--- src/rtl/xmakina_pkg.sv ---
// Shared XMakina definitions: instruction classes, function codes, error codes
// and the offset limits used when encoding instructions.
package xmakina_pkg;

   typedef enum logic [3:0] {
      CLS_BL    = 4'd0,
      CLS_BRC   = 4'd1,
      CLS_ALU   = 4'd2,
      CLS_SHIFT = 4'd3,
      CLS_SWAP  = 4'd4,
      CLS_LD    = 4'd5,
      CLS_ST    = 4'd6,
      CLS_SVC   = 4'd7,
      CLS_CEX   = 4'd8,
      CLS_MOVI  = 4'd9,
      CLS_LDR   = 4'd10,
      CLS_STR   = 4'd11
   } inst_class_t;

   localparam logic [3:0] ALU_FUNC_SWAP = 4'b1100;
   localparam logic [3:0] ALU_FUNC_SRA  = 4'b1101;
   localparam logic [3:0] ALU_FUNC_RRC  = 4'b1110;

   typedef enum logic [1:0] {
      MOV_L  = 2'b00,
      MOV_LZ = 2'b01,
      MOV_LS = 2'b10,
      MOV_H  = 2'b11
   } mov_kind_t;

   typedef enum logic [1:0] {
      ERR_ILLEGAL  = 2'd0,
      ERR_RANGE    = 2'd1,
      ERR_MISALIGN = 2'd2
   } err_code_t;

   typedef enum logic [1:0] {
      ST_IDLE,
      ST_ACTIVE,
      ST_DRAIN,
      ST_DONE
   } enc_state_t;

   localparam logic signed [15:0] BL_OFF_MIN  = -16'sd8192;
   localparam logic signed [15:0] BL_OFF_MAX  = 16'sd8190;
   localparam logic signed [15:0] BRC_OFF_MIN = -16'sd1024;
   localparam logic signed [15:0] BRC_OFF_MAX = 16'sd1022;
   localparam logic signed [15:0] REL_OFF_MIN = -16'sd64;
   localparam logic signed [15:0] REL_OFF_MAX = 16'sd63;

endpackage

--- src/rtl/instruction_packer.sv ---
// Combinational field packer: turns one encode request into an XMakina word
// and reports whether it is encodable, with the highest-priority error code.
module instruction_packer
   import xmakina_pkg::*;
(
   input  logic [3:0]  cls,
   input  logic [3:0]  func,
   input  logic        rc,
   input  logic        byte_op,
   input  logic [2:0]  src,
   input  logic [2:0]  dst,
   input  logic [2:0]  cond,
   input  logic [15:0] offset,
   input  logic [2:0]  addr_mode,
   input  logic [1:0]  mov_kind,
   input  logic [7:0]  imm,
   input  logic [9:0]  payload,
   output logic [15:0] word,
   output logic        legal,
   output err_code_t   code
);

   logic signed [15:0] off;
   logic               illegal;
   logic               misaligned;
   logic               out_of_range;

   assign off = offset;

   always_comb begin
      word         = '0;
      illegal      = 1'b0;
      misaligned   = 1'b0;
      out_of_range = 1'b0;
      unique case (inst_class_t'(cls))
         CLS_BL: begin
            word         = {3'b000, offset[13:1]};
            misaligned   = offset[0];
            out_of_range = (off < BL_OFF_MIN) || (off > BL_OFF_MAX);
         end
         CLS_BRC: begin
            word         = {3'b001, cond, offset[10:1]};
            misaligned   = offset[0];
            out_of_range = (off < BRC_OFF_MIN) || (off > BRC_OFF_MAX);
         end
         CLS_ALU: begin
            word    = {4'b0100, func, rc, byte_op, src, dst};
            illegal = (func == ALU_FUNC_SWAP) || (func == ALU_FUNC_SRA);
         end
         CLS_SHIFT:
            word = {4'b0100, (func[0] ? ALU_FUNC_RRC : ALU_FUNC_SRA), rc, byte_op, src, dst};
         CLS_SWAP:
            word = {4'b0100, ALU_FUNC_SWAP, rc, byte_op, src, dst};
         CLS_LD, CLS_ST:
            word = {4'b0101, 1'b0, (cls == CLS_ST), addr_mode, byte_op, src, dst};
         CLS_SVC, CLS_CEX:
            word = {4'b0101, 1'b1, (cls == CLS_CEX), payload};
         CLS_MOVI:
            word = {3'b011, mov_kind, imm, dst};
         CLS_LDR, CLS_STR: begin
            word         = {1'b1, (cls == CLS_STR), offset[6:0], byte_op, src, dst};
            out_of_range = (off < REL_OFF_MIN) || (off > REL_OFF_MAX);
         end
         default:
            illegal = 1'b1;
      endcase
   end

   assign legal = !(illegal || misaligned || out_of_range);
   assign code  = illegal    ? ERR_ILLEGAL  :
                  misaligned ? ERR_MISALIGN : ERR_RANGE;

endmodule

--- src/rtl/instruction_encoder.sv ---
// Session-based instruction encoder: accepts field requests, packs them and
// streams the words into instruction memory from a loadable base address.
module instruction_encoder
   import xmakina_pkg::*;
#(
   parameter int unsigned WORD = 16
) (
   input  logic            clk,
   input  logic            rst,
   input  logic            start,
   input  logic [WORD-1:0] base_addr,
   input  logic            req_valid,
   output logic            req_ready,
   input  logic [3:0]      req_class,
   input  logic [3:0]      req_func,
   input  logic            req_rc,
   input  logic            req_byte,
   input  logic [2:0]      req_src,
   input  logic [2:0]      req_dst,
   input  logic [2:0]      req_cond,
   input  logic [WORD-1:0] req_offset,
   input  logic [2:0]      req_addr_mode,
   input  logic [1:0]      req_mov_kind,
   input  logic [7:0]      req_imm,
   input  logic [9:0]      req_payload,
   input  logic            req_last,
   output logic            mem_wr_en,
   output logic [WORD-1:0] mem_addr,
   output logic [WORD-1:0] mem_wdata,
   input  logic            mem_ready,
   output logic            busy,
   output logic            done,
   output logic            err,
   output logic [1:0]      err_code,
   output logic [WORD-1:0] word_count
);

   enc_state_t  state;
   enc_state_t  state_next;
   logic        accept;
   logic        wr_done;
   logic        start_ok;
   logic [15:0] pk_word;
   logic        pk_legal;
   err_code_t   pk_code;

   instruction_packer u_packer (
      .cls       (req_class),
      .func      (req_func),
      .rc        (req_rc),
      .byte_op   (req_byte),
      .src       (req_src),
      .dst       (req_dst),
      .cond      (req_cond),
      .offset    (req_offset),
      .addr_mode (req_addr_mode),
      .mov_kind  (req_mov_kind),
      .imm       (req_imm),
      .payload   (req_payload),
      .word      (pk_word),
      .legal     (pk_legal),
      .code      (pk_code)
   );

   assign wr_done   = mem_wr_en && mem_ready;
   assign req_ready = (state == ST_ACTIVE) && (!mem_wr_en || mem_ready);
   assign accept    = req_valid && req_ready;
   assign start_ok  = start && ((state == ST_IDLE) || (state == ST_DONE));
   assign busy      = (state == ST_ACTIVE) || (state == ST_DRAIN);
   assign done      = (state == ST_DONE);

   always_ff @(posedge clk or posedge rst) begin
      if (rst) state <= ST_IDLE;
      else     state <= state_next;
   end

   always_comb begin
      state_next = state;
      unique case (state)
         ST_IDLE, ST_DONE: if (start) state_next = ST_ACTIVE;
         ST_ACTIVE:        if (accept && req_last) state_next = ST_DRAIN;
         ST_DRAIN:         if (!mem_wr_en || mem_ready) state_next = ST_DONE;
         default:          state_next = ST_IDLE;
      endcase
   end

   // mem_addr doubles as the write pointer; a completing write and a newly
   // loaded word in the same cycle give one word per clock.
   always_ff @(posedge clk or posedge rst) begin
      if (rst) begin
         mem_wr_en  <= 1'b0;
         mem_addr   <= '0;
         mem_wdata  <= '0;
         word_count <= '0;
         err        <= 1'b0;
         err_code   <= '0;
      end else if (start_ok) begin
         mem_wr_en  <= 1'b0;
         mem_addr   <= base_addr;
         word_count <= '0;
         err        <= 1'b0;
         err_code   <= '0;
      end else begin
         if (wr_done) begin
            mem_addr   <= mem_addr + WORD'(2);
            word_count <= word_count + WORD'(1);
         end
         if (accept && pk_legal) begin
            mem_wdata <= pk_word;
            mem_wr_en <= 1'b1;
         end else if (wr_done) begin
            mem_wr_en <= 1'b0;
         end
         if (accept && !pk_legal) begin
            err <= 1'b1;
            if (!err) err_code <= pk_code;
         end
      end
   end

endmodule

--- config.mk ---
export PLATFORM = ihp-sg13g2
export DESIGN_NAME = instruction_encoder
export DESIGN_NICKNAME = d
export VERILOG_FILES = /design/src/rtl/xmakina_pkg.sv /design/src/rtl/instruction_packer.sv /design/src/rtl/instruction_encoder.sv
export SDC_FILE = /design/constraint.sdc
export NUM_CORES = 1
export LEC_CHECK = 0
export BUFFER_PORTS_ARGS = -buffer_cell sg13g2_buf_2
export CORE_MARGIN = 20
export CORE_UTILIZATION = 50
export CTS_CLUSTER_SIZE = 6
export DETAILED_ROUTE_END_ITERATION = 7
export PLACE_DENSITY = 0.91
export SYNTH_ARGS = -nofsm -noshare
export SYNTH_HDL_FRONTEND = slang
export SYNTH_HIERARCHICAL = 1
export SYNTH_SLANG_ARGS = --single-unit
--- constraint.sdc ---
create_clock -name clk -period 2.35 [get_ports clk]
set_input_delay 0.47 -clock clk [delete_from_list [all_inputs] [get_ports clk]]
set_output_delay 0.47 -clock clk [all_outputs]
set_load 0.05 [all_outputs]
--- ihp-sg13g2_excerpts/config.mk ---
# Some lines of ihp-sg13g2/config.mk
# The design's config.mk overrides what is set with ?=.
export DONT_USE_CELLS += \
sg13g2_lgcp_1 \
sg13g2_sighold \
sg13g2_slgcp_1 \
sg13g2_dfrbp_2
export MIN_ROUTING_LAYER    ?= Metal2
export MAX_ROUTING_LAYER    ?= Metal5
--- ihp-sg13g2_excerpts/tech.lef ---
# Some lines of ihp-sg13g2/lef/sg13g2_tech.lef
LAYER Metal2
  TYPE ROUTING ;
  DIRECTION VERTICAL ;
  PITCH 0.48 ;
  WIDTH 0.20 ;
END Metal2
LAYER Metal3
  TYPE ROUTING ;
  DIRECTION HORIZONTAL ;
  PITCH 0.42 ;
  WIDTH 0.20 ;
END Metal3
LAYER Metal4
  TYPE ROUTING ;
  DIRECTION VERTICAL ;
  PITCH 0.48 ;
  WIDTH 0.20 ;
END Metal4
LAYER Metal5
  TYPE ROUTING ;
  DIRECTION HORIZONTAL ;
  PITCH 0.42 ;
  WIDTH 0.20 ;
END Metal5
# Some lines of ihp-sg13g2/lef/sg13g2_stdcell.lef
SITE CoreSite
  CLASS CORE ;
  SIZE 0.48 BY 3.78 ;
END CoreSite
--- ihp-sg13g2_excerpts/setRC.tcl ---
# Some lines of ihp-sg13g2/setRC.tcl
# kohm/um and pF/um, for estimates until the routed wires are extracted.
set_layer_rc -layer Metal2 -resistance 2.53519E-03 -capacitance 1.69121E-04
set_layer_rc -layer Metal3 -resistance 1.54329E-03 -capacitance 1.82832E-04
set_layer_rc -layer Metal4 -resistance 6.31424E-04 -capacitance 1.66454E-04
set_layer_rc -layer Metal5 -resistance 6.84051E-04 -capacitance 8.57431E-05
set_wire_rc -signal -resistance 2.07259E-03 -capacitance 1.73072E-04
set_wire_rc -clock -resistance 2.48603E-03 -capacitance 1.44812E-04
--- ihp-sg13g2_excerpts/cells.lib ---
/* Parts of the Liberty data used for synthesis and timing (excerpt, values as in the source).
   Cells: for some kinds of gate, the type with the most instances after synthesis of the first run.
   Some cells of the worst setup path after synthesis of the first run are included. Some of that
   path's arcs have their delay table, in full. The other tables are samples, cut to their first
   index points. Everything else is left out. */
/* ihp-sg13g2/lib/sg13g2_stdcell_typ_1p20V_25C.lib */
library (sg13g2_stdcell_typ_1p20V_25C) {
  delay_model : table_lookup;
  capacitive_load_unit (1,pf);
  leakage_power_unit : "1pW";
  time_unit : "1ns";
  voltage_unit : "1V";
  nom_temperature : 25;
  nom_voltage : 1.2;
  operating_conditions (sg13g2_stdcell_typ_1p20V_25C) {
    process : 1;
    temperature : 25;
    voltage : 1.2;
  }
  power_lut_template (POWER_7x7ds1) {
    variable_1 : input_transition_time;
    variable_2 : total_output_net_capacitance;
  }
  lu_table_template (TIMING_DELAY_7x7ds1) {
    variable_1 : input_net_transition;
    variable_2 : total_output_net_capacitance;
  }
  power_lut_template (passive_POWER_7x1ds1) {
    variable_1 : input_transition_time;
  }
  cell (sg13g2_buf_8) {
    area : 23.5872;
    pin (X) {
      direction : "output";
      function : "A";
      timing () {
        related_pin : "A";
        timing_sense : positive_unate;
        timing_type : combinational;
        cell_fall (TIMING_DELAY_7x7ds1) {
          index_1 ("0.0186, 0.0966, 0.174, 0.3294, 0.6408, 1.263, 2.5074");
          index_2 ("0.001, 0.1872, 0.312, 0.5184, 0.864, 1.44, 2.4");
          values ( \
            "0.0630408, 0.128584, 0.164302, 0.222447, 0.319423, 0.480942, 0.749679", \
            "0.100198, 0.166951, 0.202729, 0.260967, 0.357986, 0.519298, 0.787991", \
            "0.124937, 0.193854, 0.229647, 0.287936, 0.384826, 0.546217, 0.814808", \
            "0.160674, 0.234479, 0.270332, 0.328381, 0.425315, 0.58644, 0.855168", \
            "0.209615, 0.292884, 0.329405, 0.386781, 0.483137, 0.643491, 0.912004", \
            "0.270826, 0.368124, 0.405768, 0.465241, 0.5607, 0.720198, 0.98756", \
            "0.347584, 0.465706, 0.509064, 0.569767, 0.666411, 0.82741, 1.09411" \
          );
        }
      }
    }
    pin (A) {
      direction : "input";
      capacitance : 0.00856578;
    }
  }
  cell (sg13g2_dfrbpq_1) {
    area : 48.9888;
    cell_leakage_power : 510.516;
    pin (Q) {
      direction : "output";
      function : "IQ";
    }
    pin (CLK) {
      direction : "input";
      capacitance : 0.00276968;
      internal_power () {
        rise_power (passive_POWER_7x1ds1) {
          index_1 ("0.0186, 0.0966");
          values ( \
            "0.0110468, 0.0106605" \
          );
        }
      }
    }
    pin (D) {
      direction : "input";
      capacitance : 0.00141962;
    }
    pin (RESET_B) {
      direction : "input";
      capacitance : 0.00508666;
    }
    ff (IQ,IQN) {
      clear : "RESET_B'";
      clocked_on : "CLK";
      next_state : "D";
    }
  }
  cell (sg13g2_mux2_1) {
    area : 18.144;
    cell_leakage_power : 246.339;
    pin (X) {
      direction : "output";
      function : "(!S*A0)+(S*A1)";
      internal_power () {
        related_pin : "S";
        rise_power (POWER_7x7ds1) {
          index_1 ("0.0186, 0.0966, 0.174");
          index_2 ("0.001, 0.0234, 0.039");
          values ( \
            "0.00907677, 0.00945737, 0.00948487", \
            "0.00898543, 0.00934673, 0.00940513", \
            "0.00895423, 0.00924473, 0.00930633" \
          );
        }
      }
    }
    pin (A0) {
      direction : "input";
      capacitance : 0.00278055;
    }
    pin (A1) {
      direction : "input";
      capacitance : 0.00288461;
    }
    pin (S) {
      direction : "input";
      capacitance : 0.00505031;
    }
  }
  cell (sg13g2_nand2_1) {
    area : 7.2576;
    cell_leakage_power : 81.2456;
    pin (Y) {
      direction : "output";
      function : "!(A*B)";
    }
    pin (A) {
      direction : "input";
      capacitance : 0.00288593;
    }
    pin (B) {
      direction : "input";
      capacitance : 0.00297812;
    }
  }
  cell (sg13g2_nor2_1) {
    area : 7.2576;
    cell_leakage_power : 82.9235;
    pin (Y) {
      direction : "output";
      function : "!(A+B)";
    }
    pin (A) {
      direction : "input";
      capacitance : 0.00304068;
    }
    pin (B) {
      direction : "input";
      capacitance : 0.00291906;
    }
  }
  cell (sg13g2_nor2b_1) {
    area : 9.072;
    pin (Y) {
      direction : "output";
      function : "!(A+!B_N)";
      timing () {
        related_pin : "B_N";
        timing_sense : positive_unate;
        timing_type : combinational;
        cell_rise (TIMING_DELAY_7x7ds1) {
          index_1 ("0.0186, 0.0966, 0.174, 0.3294, 0.6408, 1.263, 2.5074");
          index_2 ("0.001, 0.0234, 0.039, 0.0648, 0.108, 0.18, 0.3");
          values ( \
            "0.0718906, 0.203199, 0.292994, 0.441362, 0.689935, 1.10338, 1.79305", \
            "0.105429, 0.236985, 0.327056, 0.475574, 0.724119, 1.13847, 1.82787", \
            "0.126989, 0.258726, 0.348764, 0.49739, 0.746092, 1.15988, 1.85035", \
            "0.15766, 0.290193, 0.380441, 0.529099, 0.777586, 1.19165, 1.88131", \
            "0.199678, 0.335331, 0.425212, 0.574097, 0.822785, 1.23694, 1.92687", \
            "0.257633, 0.399417, 0.489182, 0.638048, 0.887326, 1.3009, 1.99071", \
            "0.33249, 0.488753, 0.578974, 0.728364, 0.977157, 1.39116, 2.08124" \
          );
        }
      }
    }
    pin (A) {
      direction : "input";
      capacitance : 0.00292348;
    }
    pin (B_N) {
      direction : "input";
      capacitance : 0.00226593;
    }
  }
  cell (sg13g2_o21ai_1) {
    area : 9.072;
    cell_leakage_power : 126.64;
    pin (Y) {
      direction : "output";
      function : "!((A1+A2)*B1)";
      timing () {
        related_pin : "A1";
        timing_sense : negative_unate;
        timing_type : combinational;
        cell_fall (TIMING_DELAY_7x7ds1) {
          index_1 ("0.0186, 0.0966, 0.174, 0.3294, 0.6408, 1.263, 2.5074");
          index_2 ("0.001, 0.0234, 0.039, 0.0648, 0.108, 0.18, 0.3");
          values ( \
            "0.0463427, 0.141384, 0.206096, 0.312835, 0.491527, 0.788969, 1.28459", \
            "0.0732122, 0.176555, 0.241735, 0.348663, 0.527427, 0.824863, 1.32033", \
            "0.089886, 0.206298, 0.274053, 0.382101, 0.560917, 0.858647, 1.35448", \
            "0.11147, 0.254549, 0.329951, 0.444608, 0.626838, 0.925009, 1.42063", \
            "0.137592, 0.328458, 0.419869, 0.550991, 0.749079, 1.05726, 1.55546", \
            "0.166737, 0.433131, 0.552685, 0.716619, 0.949946, 1.29328, 1.81636", \
            "0.199399, 0.565233, 0.732938, 0.954609, 1.25187, 1.66783, 2.264" \
          );
        }
      }
    }
    pin (A1) {
      direction : "input";
      capacitance : 0.00337155;
    }
    pin (A2) {
      direction : "input";
      capacitance : 0.0033406;
    }
    pin (B1) {
      direction : "input";
      capacitance : 0.00320963;
    }
  }
}
---- Cells and area after synthesis of the first run, for the excerpt's cell types ----
instances and area
  cell              count  area (µm²)
  dfrbpq_1          54     2645.4
  nand2_1           40     290.3
  o21ai_1           39     353.8
  nor2_1            30     217.7
  mux2_1            21     381.0
  buf_8             7      165.1
  nor2b_1           2      18.1
  other types (30)  188    2029.7
  total             381    6101.2

---- Worst setup path after synthesis of the first run, arc by arc ----
Ideal clock, no wire load.
start of the path
  path type ............................... input to register
  input arrival ........................... 0.4700 ns
arc by arc
  cell     pins      edges         slew at the input (ns)  load (pF)  cell delay (ns)
  or4_1    A -> X    fall -> fall  0.0000                  0.0054     0.1972
  nor3_2   C -> Y    fall -> rise  0.0497                  0.0053     0.0752
  nor2b_1  B_N -> Y  rise -> rise  0.0741                  0.0035     0.1102
  o21ai_1  A1 -> Y   rise -> fall  0.0497                  0.0054     0.0761
  nor4_2   D -> Y    fall -> rise  0.0540                  0.0096     0.1253
  nand4_1  B -> Y    rise -> fall  0.1443                  0.0036     0.1302
  buf_4    A -> X    fall -> fall  0.0912                  0.0434     0.1271
  buf_8    A -> X    fall -> fall  0.0490                  0.0482     0.0942
  mux2_1   S -> X    fall -> rise  0.0343                  0.0014     0.1235
at the end point
  arrival time ............................ 1.5291 ns
  required time ........................... 2.2292 ns
  path slack .............................. 0.7001 ns

==> qor.tcl, run 1 <==
set qor(yosysTopAreaCellShare_pct) 43.36
set qor(timing_hold_violations_final) 0
set qor(grt_pass1_wl_um) 22260
set qor(timing.max_slew.rel_slack_pct) 83.36
set qor(r2r_end) {word_count[5]$_DFFE_PP0P_}
set qor(dpl.cell_count) 525
set qor(postSynthAreaPerCell_um2) 16.02
set qor(die_x_um) 150.5
set qor(clock_pin_slew_on_the_worst_setup_and_hold_paths_ns) 0.05
set qor(route.detailed.wl_per_inst_um) 27.54
set qor(maximum_vdd_drop_mv) 7.521
set qor(seq_cells_post_synth) 54
set qor(remaining_drc_errors) 0
set qor(number_of_max_fanout_violations_in_the_final_report) 0
set qor(final_cell_count_no_fill) 536
set qor(tapCellCount) 0
set qor(grt_start_max_net_pins) 9
set qor(max_cap_violations) 0
set qor(cp-end-kind) {flip-flop}
set qor(core-area_um2) 11630
set qor(cts-resized-gates) 0
set qor(tritoncts_clock_tree) {done}
set qor(cts_buffers) 9
set qor(power_density_nw_per_um2) 486.7
set qor(dp_hpwl_um) 12570
set qor(drt-initial-drc-count) 240
set qor(clock_sinks) 54
set qor(drive_gt1_share_pct) 28.92
set qor(outcome) {finished, final reports clean}
set qor(critPathKind) {input pin to flip-flop}
set qor(ios) 135
set qor(post-synth-top-area-cell) {sg13g2_dfrbpq_1}
set qor(synth_area_um2) 6102
set qor(p_leak_nw) 308.7
set qor(achievable-frequency_mhz) 588.1
set qor(rsz0062_at_grt) {no}
set qor(setup-tns-final_ns) 0
set qor(reg2reg_depth) 7
set qor(antenna-diode-count) 0
set qor(setup.worst_path.end) {mem_wdata[7]$_DFFE_PP0P_}
set qor(yosys-top-cells-area) {sg13g2_dfrbpq_1 43%, sg13g2_mux2_1 6.2%, sg13g2_o21ai_1 5.8%}
set qor(worst_margin_pin_slew_ns) 0.4173
set qor(ys_warnings) 4
set qor(fp.dieH_um) 150.5
set qor(cp_data_required_time_ns) 2.46
set qor(holdCritPathClass) {flip-flop to flip-flop}
set qor(timing_startpoint_of_the_critical_path) {req_offset[13]}
set qor(number_of_buffers_between_clock_root_and_the_deepest_sink) 2
set qor(via_density_per_instance) 6.129
set qor(synth_sequential_area_ratio_pct) 43.36
set qor(setup_viol_count_final) 0
set qor(postCtsSetupRepairBufs) 0
set qor(slew_violations) 0
set qor(layout.nets) 616
set qor(number_of_global_route_vias_before_repair) 3362
set qor(synthesis.instances) 381
set qor(worstPathMaxFanout) 8
set qor(area_overhead_of_the_layout_relative_to_synthesis_pct) 20.70
set qor(drt_wl_total_um) 14760
set qor(drtPass1Iterations) 4
set qor(synth_cell_type_count) 37
set qor(grt_antenna_before_repair) 0
set qor(number_of_input_and_output_port_buffers_inserted) 134
set qor(globalRoute.totalOverflow) 0
set qor(reg2reg_setup_slack_ns) 0.91
set qor(rows) 28
set qor(initial_core_util_pct) 52.45
set qor(detailroute.via_count) 3285
set qor(regToRegStartpoint) {state[0]$_DFFE_PP0P_}
set qor(overall_routing_resource_usage_pct) 8.782
set qor(clkLatencyLatePin_ns) 0.23
set qor(finalCritPeriodShare_pct) 72.35
set qor(htree_levels) 3
set qor(place_congestion) 0.6292
set qor(min_period_ns) 1.700
set qor(final_antenna_net_count) 0
set qor(ctsHoldBuffers) 0
set qor(worstSetupStartpointType) {input pin}
set qor(data_arrival_time_of_the_worst_path_ns) 1.81
set qor(floorplan.die_area_um2) 22640
set qor(synthesized_net_count) 461
set qor(cts-root-buf) {sg13g2_buf_4}
set qor(timing.clock.skew_ns) 0.004294
set qor(synth_top_flop_cell) {sg13g2_dfrbpq_1}
## cells by family after synthesis
family | share of synthesized area, %
xor+xnor | 6.186
buf+inv | 6.929
flops | 43.36
simple gates | 23.97
mux | 6.245
compound gates | 13.31
## how the worst min path moves through the flow
stage,from,endpoint,slack [ns],cells past startpoint
global placement,mem_addr[0]$_DFFE_PP0P_,mem_addr[0]$_DFFE_PP0P_,0.31,1
finish,mem_wdata[15]$_DFFE_PP0P_,mem_wdata[15]$_DFFE_PP0P_,0.32,1
global route,mem_wdata[1]$_DFFE_PP0P_,mem_wdata[1]$_DFFE_PP0P_,0.33,1
floorplan,state[1]$_DFFE_PP0P_,state[1]$_DFFE_PP0P_,0.33,2
CTS,mem_wdata[15]$_DFFE_PP0P_,mem_wdata[15]$_DFFE_PP0P_,0.32,1
detailed placement,mem_wdata[15]$_DFFE_PP0P_,mem_wdata[15]$_DFFE_PP0P_,0.31,1
## flip-flops by register name, summed over array words and instances (netlist names)
name	cells
state	2
mem_wdata	16
word_count	16
mem_addr	16
err_code	2
mem_wr_en	1
err	1
## power by group
| part | internal, W | switching, W | total (W) |
|---|---|---|---|
| Clock | 0.000144 | 0.000185 | 0.000329 |
| Sequential | 0.00167 | 0.000177 | 0.00185 |
| Combinational | 0.000476 | 0.000931 | 0.00141 |
## placed cells by master (no fill, tap or decap)
| cell type | Yosys | final |
|---|---|---|
| sg13g2_a21o_1 | 3 | 3 |
| sg13g2_a21oi_1 | 18 | 18 |
| sg13g2_a21oi_2 | 1 | 1 |
| sg13g2_a221oi_1 | 4 | 4 |
| sg13g2_a22oi_1 | 17 | 17 |
| sg13g2_and2_1 | 14 | 14 |
| sg13g2_and3_1 | 1 | 1 |
| sg13g2_and4_1 | 2 | 2 |
| sg13g2_and4_2 | 1 | 1 |
| sg13g2_buf_1 | 2 | 30 |
| sg13g2_buf_2 | 6 | 135 |
| sg13g2_buf_4 | 6 | 9 |
| sg13g2_dfrbpq_1 | 54 | 54 |
| sg13g2_inv_1 | 16 | 18 |
| sg13g2_inv_2 | 2 | 2 |
| sg13g2_mux2_1 | 21 | 21 |
| sg13g2_nand2_1 | 40 | 40 |
| sg13g2_nand2b_1 | 5 | 5 |
| sg13g2_nand2b_2 | 1 | 1 |
| sg13g2_nand3_1 | 13 | 13 |
| sg13g2_nand3b_1 | 1 | 1 |
| sg13g2_nand4_1 | 18 | 18 |
| sg13g2_nor2_1 | 30 | 30 |
| sg13g2_nor2_2 | 1 | 1 |
| sg13g2_nor2b_1 | 2 | 2 |
| sg13g2_nor2b_2 | 1 | 1 |
| sg13g2_nor3_1 | 8 | 8 |
| sg13g2_nor3_2 | 2 | 2 |
| sg13g2_nor4_1 | 6 | 6 |
| sg13g2_nor4_2 | 2 | 2 |
| sg13g2_o21ai_1 | 39 | 39 |
| sg13g2_or2_1 | 4 | 4 |
| sg13g2_or3_1 | 6 | 6 |
| sg13g2_or4_1 | 1 | 1 |
| sg13g2_xnor2_1 | 16 | 16 |
| sg13g2_xor2_1 | 10 | 10 |
## cells in the mapped netlist, types with 3 or more instances
| cell | count |
|---|---|
| sg13g2_dfrbpq_1 | 54 |
| sg13g2_nand2_1 | 40 |
| sg13g2_o21ai_1 | 39 |
| sg13g2_nor2_1 | 30 |
| sg13g2_mux2_1 | 21 |
| sg13g2_a21oi_1 | 18 |
| sg13g2_nand4_1 | 18 |
| sg13g2_a22oi_1 | 17 |
| sg13g2_inv_1 | 16 |
| sg13g2_xnor2_1 | 16 |
| sg13g2_and2_1 | 14 |
| sg13g2_nand3_1 | 13 |
| sg13g2_xor2_1 | 10 |
| sg13g2_nor3_1 | 8 |
| sg13g2_buf_8 | 7 |
| sg13g2_buf_2 | 6 |
| sg13g2_buf_4 | 6 |
| sg13g2_nor4_1 | 6 |
| sg13g2_or3_1 | 6 |
| sg13g2_nand2b_1 | 5 |
| sg13g2_a221oi_1 | 4 |
| sg13g2_or2_1 | 4 |
| sg13g2_a21o_1 | 3 |
## metal layers
layer / vias to the layer above / part of all wire, % / wire length, µm / track usage (%)
Metal1: 1693 / - / - / -
Metal2: 1453 / 47 / 6897 / 20.94
Metal3: 131 / 49 / 7215 / 14.77
Metal4: 8 / 4.1 / 606 / 0.1035
Metal5: - / 0.28 / 41 / 0
## layout make-up
| class | instances | area (µm²) |
|---|---|---|
| inverters | 18 | 101.6 |
| clock buffers | 9 | 130.6 |
| fillers | 614 | 4269 |
| multi-input cells | 288 | 3034 |
| flip-flops and latches | 54 | 2645 |
| repair buffers | 165 | 1442 |
| clock inverters | 2 | 10.89 |
## per-stage QoR
| stage | utilization [%] | hold slack (ns) | setup WS [ns] | total power (W) | cell area (µm²) |
|---|---|---|---|---|---|
| 6_report | 63.30 | 0.3193 | 0.6497 | 0.003584 | 7365 |
| 5_1_grt | 63.30 | 0.3320 | 0.5535 | 0.003752 | 7365 |
| 4_1_cts | 63.30 | 0.3238 | 0.6431 | 0.003611 | 7365 |
| 3_5_place_dp | 62.09 | 0.3104 | 0.4057 | 0.003288 | 7223 |
| 3_3_place_gp | 62.09 | 0.3082 | 0.4374 | 0.003254 | 7223 |
| 2_1_floorplan | - | 0.3306 | 0.7001 | 0.002867 | 6102 |
## worst max-delay path: stages
cell            delay, ns
sg13g2_buf_2         0.08
sg13g2_or4_1         0.22
sg13g2_nor3_2        0.10
sg13g2_nor2b_1       0.13
sg13g2_o21ai_1       0.09
sg13g2_nor4_2        0.14
sg13g2_nand4_1       0.21
sg13g2_buf_1         0.22
sg13g2_mux2_1        0.18
(Power assumes the default switching activity.)
==> run 2, diff against run 1 <==
--- a/config.mk
+++ b/config.mk
@@ -5,12 +5,13 @@
 export SDC_FILE = /design/constraint.sdc
 export NUM_CORES = 1
 export LEC_CHECK = 0
+export ABC_AREA = 1
 export BUFFER_PORTS_ARGS = -buffer_cell sg13g2_buf_2
 export CORE_MARGIN = 20
-export CORE_UTILIZATION = 50
+export CORE_UTILIZATION = 46
 export CTS_CLUSTER_SIZE = 6
 export DETAILED_ROUTE_END_ITERATION = 7
-export PLACE_DENSITY = 0.91
+export PLACE_DENSITY = 0.89
 export SYNTH_ARGS = -nofsm -noshare
 export SYNTH_HDL_FRONTEND = slang
 export SYNTH_HIERARCHICAL = 1
==> constraint.sdc (replaced) <==
create_clock -name clk -period 1.4 [get_ports clk]
set_input_delay 0.28 -clock clk [delete_from_list [all_inputs] [get_ports clk]]
set_output_delay 0.28 -clock clk [all_outputs]
set_load 0.05 [all_outputs]
==> run 2 against run 1 <==
Area after synthesis decreased by 5.4%. Design area increased by 4.5%. Power increased by 75%. Critical endpoint is now mem_addr[15]$_DFFE_PP0P_. Wire length increased by 7.1%. Highest routed layer is now Metal4. First-iteration DRC count increased by 46%.
==> qor.tcl, run 2 <==
set qor(drive_gt1_share_pct) 32.68
set qor(seq_cells_post_synth) 54
set qor(yosys-top-cells-area) {sg13g2_dfrbpq_1 46%, sg13g2_nand2_1 7.5%, sg13g2_mux2_1 5.3%}
set qor(drtPass1Iterations) 4
set qor(cp-end-kind) {flip-flop}
set qor(antenna-diode-count) 0
set qor(htree_levels) 3
set qor(grt_pass1_wl_um) 23620
set qor(remaining_drc_errors) 0
set qor(drt-initial-drc-count) 351
set qor(layout_commonest_cell) {sg13g2_buf_2}
set qor(final_cell_count_no_fill) 612
set qor(cts-root-buf) {sg13g2_buf_4}
set qor(synthesis.instances) 402
set qor(detailroute.via_count) 3520
set qor(tritoncts_clock_tree) {done}
set qor(worst_hold_startpoint) {base_addr[1]}
set qor(worst_margin_pin_slew_ns) 0.2226
set qor(ios) 135
set qor(place_congestion) 0.5676
set qor(synthesized_net_count) 482
set qor(yosys-top-cells-count) {60 x sg13g2_nand2_1, 54 x sg13g2_dfrbpq_1, 45 x sg13g2_inv_1}
set qor(number_of_buffers_between_clock_root_and_the_deepest_sink) 2
set qor(rows) 28
set qor(min_period_ns) 1.368
set qor(timing.hold.ws_ns) 0.2207
set qor(number_of_global_route_vias_before_repair) 3398
set qor(power_density_nw_per_um2) 815.0
set qor(crit_chain) {nand2_2 -> nor3_2 -> nand4_1 -> nor3_2 -> nand3_1 -> nor3_2 -> nand2_2 -> nand2_2 -> nand3_1 -> nand2_1}
set qor(floorplan.die_area_um2) 23120
set qor(regToRegStartpoint) {mem_addr[1]$_DFFE_PP0P_}
set qor(timing.clock.skew_ns) 0.005509
set qor(setup_viol_count_final) 0
set qor(die_x_um) 152.1
set qor(drt_wl_total_um) 15810
set qor(number_of_input_and_output_port_buffers_inserted) 134
set qor(critPathKind) {flip-flop to flip-flop}
set qor(via_density_per_instance) 5.752
set qor(route.detailed.wl_per_inst_um) 25.83
set qor(synth_sequential_area_ratio_pct) 45.81
set qor(initial_core_util_pct) 48.79
set qor(rsz0062_at_grt) {yes}
set qor(globalRoute.totalOverflow) 0
set qor(grt_start_max_net_pins) 9
set qor(holdCritPathClass) {input pin to flip-flop}
set qor(largestRegisters) {mem_addr x16, mem_wdata x16, word_count x16}
set qor(path_buf_inv) 0
set qor(r2r_end) {mem_addr[15]$_DFFE_PP0P_}
set qor(area_overhead_of_the_layout_relative_to_synthesis_pct) 33.27
set qor(slew_violations) 0
set qor(ys_warnings) 4
set qor(setup-tns-final_ns) 0
set qor(outcome) {finished, final reports clean}
set qor(maximum_vdd_drop_mv) 13.86
set qor(finalCritPeriodShare_pct) 97.71
set qor(clock_pin_slew_on_the_worst_setup_and_hold_paths_ns) 0.05
set qor(reg2reg_setup_slack_ns) 0.03
set qor(dpl.cell_count) 584
set qor(timing_hold_violations_final) 0
set qor(max_cap_violations) 0
set qor(most_repeated_cell_in_the_gate_level_netlist_after_synthesis) {sg13g2_nand2_1}
set qor(achievable-frequency_mhz) 731.0
set qor(final_cell_mix) {139 x sg13g2_buf_2, 64 x sg13g2_buf_1, 58 x sg13g2_nand2_1}
set qor(worstHoldEndpoint) {mem_addr[1]$_DFFE_PP0P_}
set qor(yosysTopAreaCellShare_pct) 45.81
set qor(reg2reg_depth) 10
set qor(dp_hpwl_um) 13260
set qor(clkLatencyLatePin_ns) 0.23
set qor(critical-path-slowest-cell) {sg13g2_dfrbpq_2}
set qor(postSynthAreaPerCell_um2) 14.37
set qor(timing.max_slew.rel_slack_pct) 91.12
set qor(ctsHoldBuffers) 0
set qor(synth_cell_type_count) 27
set qor(grt_antenna_before_repair) 0
set qor(data_arrival_time_of_the_worst_path_ns) 1.48
set qor(tapCellCount) 0
set qor(worstSetupStartpointType) {flip-flop}
set qor(cp_data_required_time_ns) 1.51
set qor(overall_routing_resource_usage_pct) 9.016
set qor(layout.nets) 688
set qor(core-area_um2) 11840
set qor(cpPeakStageDelay_ns) 0.21
set qor(final_antenna_net_count) 0
set qor(worstHoldPathCells) 3
set qor(clock_sinks) 54
set qor(synth_top_flop_cell) {sg13g2_dfrbpq_1}
set qor(critPathTopFamily) {simple AND/OR/NAND/NOR gates}
set qor(p_leak_nw) 305.1
set qor(number_of_max_fanout_violations_in_the_final_report) 0
set qor(worstPathMaxFanout) 4
set qor(synth_area_um2) 5775
set qor(fp.dieH_um) 152.1
set qor(cts_buffers) 9
set qor(post-synth-top-area-cell) {sg13g2_dfrbpq_1}
run 2: cell count changes after synthesis, moves of 8 or more:
| cell | before | now |
|---|---|---|
| sg13g2_xor2_1 | 10 | 1 |
| sg13g2_nor2_2 | 1 | 11 |
| sg13g2_and2_1 | 14 | 4 |
| sg13g2_nor2_1 | 30 | 40 |
| sg13g2_o21ai_1 | 39 | 23 |
| sg13g2_nor2b_1 | 2 | 18 |
| sg13g2_nand4_1 | 18 | 5 |
| sg13g2_nor3_1 | 8 | 21 |
| sg13g2_a22oi_1 | 17 | 25 |
| sg13g2_nand2_2 | 0 | 11 |
| sg13g2_nand3_1 | 13 | 24 |
| sg13g2_inv_1 | 16 | 45 |
| sg13g2_xnor2_1 | 16 | 6 |
| sg13g2_nand2_1 | 40 | 60 |
run 2: worst max path at each step:
| stage | start | end | slack, ns | cells after the start |
|---|---|---|---|---|
| floorplan | mem_addr[2]$_DFFE_PP0P_ | mem_addr[15]$_DFFE_PP0P_ | -0.08 | 10 |
| global placement | req_offset[15] | mem_wdata[4]$_DFFE_PP0P_ | -0.03 | 10 |
| detailed placement | req_offset[13] | mem_wdata[3]$_DFFE_PP0P_ | -0.12 | 10 |
| CTS | word_count[2]$_DFFE_PP0P_ | word_count[14]$_DFFE_PP0P_ | 0.04 | 9 |
| global route | mem_addr[1]$_DFFE_PP0P_ | mem_addr[15]$_DFFE_PP0P_ | -0.07 | 9 |
| finish | mem_addr[1]$_DFFE_PP0P_ | mem_addr[15]$_DFFE_PP0P_ | 0.03 | 10 |
run 2: cell type report:
| cell class | count | area [µm²] |
|---|---|---|
| Fill cell | 616 | 4140 |
| Multi-Input combinational cell | 291 | 2829 |
| Sequential cell | 54 | 2658 |
| Timing Repair Buffer | 202 | 1749 |
| Inverter | 50 | 290.3 |
| Clock buffer | 13 | 159.7 |
| Clock inverter | 2 | 10.89 |
run 2: kinds of logic (layout without fill, tap and decap cells):
kind of cell / count (synthesis) / after routing / share of synthesized area, %
mux: 17 / 17 / 5.342
flops: 54 / 54 / 45.81
simple gates: 204 / 204 / 30.23
buf+inv: 57 / 267 / 6.002
compound gates: 63 / 63 / 10.86
xor+xnor: 7 / 7 / 1.760
run 2: where the power goes:
group	total (W)	internal, W	switching [W]
combinational	0.00256	0.000837	0.00172
clock	0.000603	0.000274	0.000330
sequential	0.00311	0.00284	0.000273
total	0.00627	0.00395	0.00232
run 2: repair_timing:
item,4_1_cts,5_1_grt
setup buffers,0,13
gates resized for setup,0,11
setup endpoints to repair,0,20
run 2: metrics by stage:
step,power [W],worst slack (ns),util (%),cell area [µm²]
CTS,0.006259,0.04105,63.84,7557
finish,0.006272,0.03201,65.02,7697
floorplan,0.004783,-0.07778,-,5804
global placement,0.005574,-0.02711,62.40,7386
global route,0.006578,-0.07377,65.02,7697
detailed placement,0.005653,-0.1238,62.40,7386
run 2: worst register-to-register path: cells and delay by family (launching register included):
family / cells / stage delay, ns
DFF: 1 / 0.21
and+or+nand+nor: 10 / 1.05
run 2: layer usage:
layer	track usage, %	routed length [µm]
Metal2	24.93	8625
Metal3	12.42	6099
Metal4	0.2753	1082
Metal5	0	0
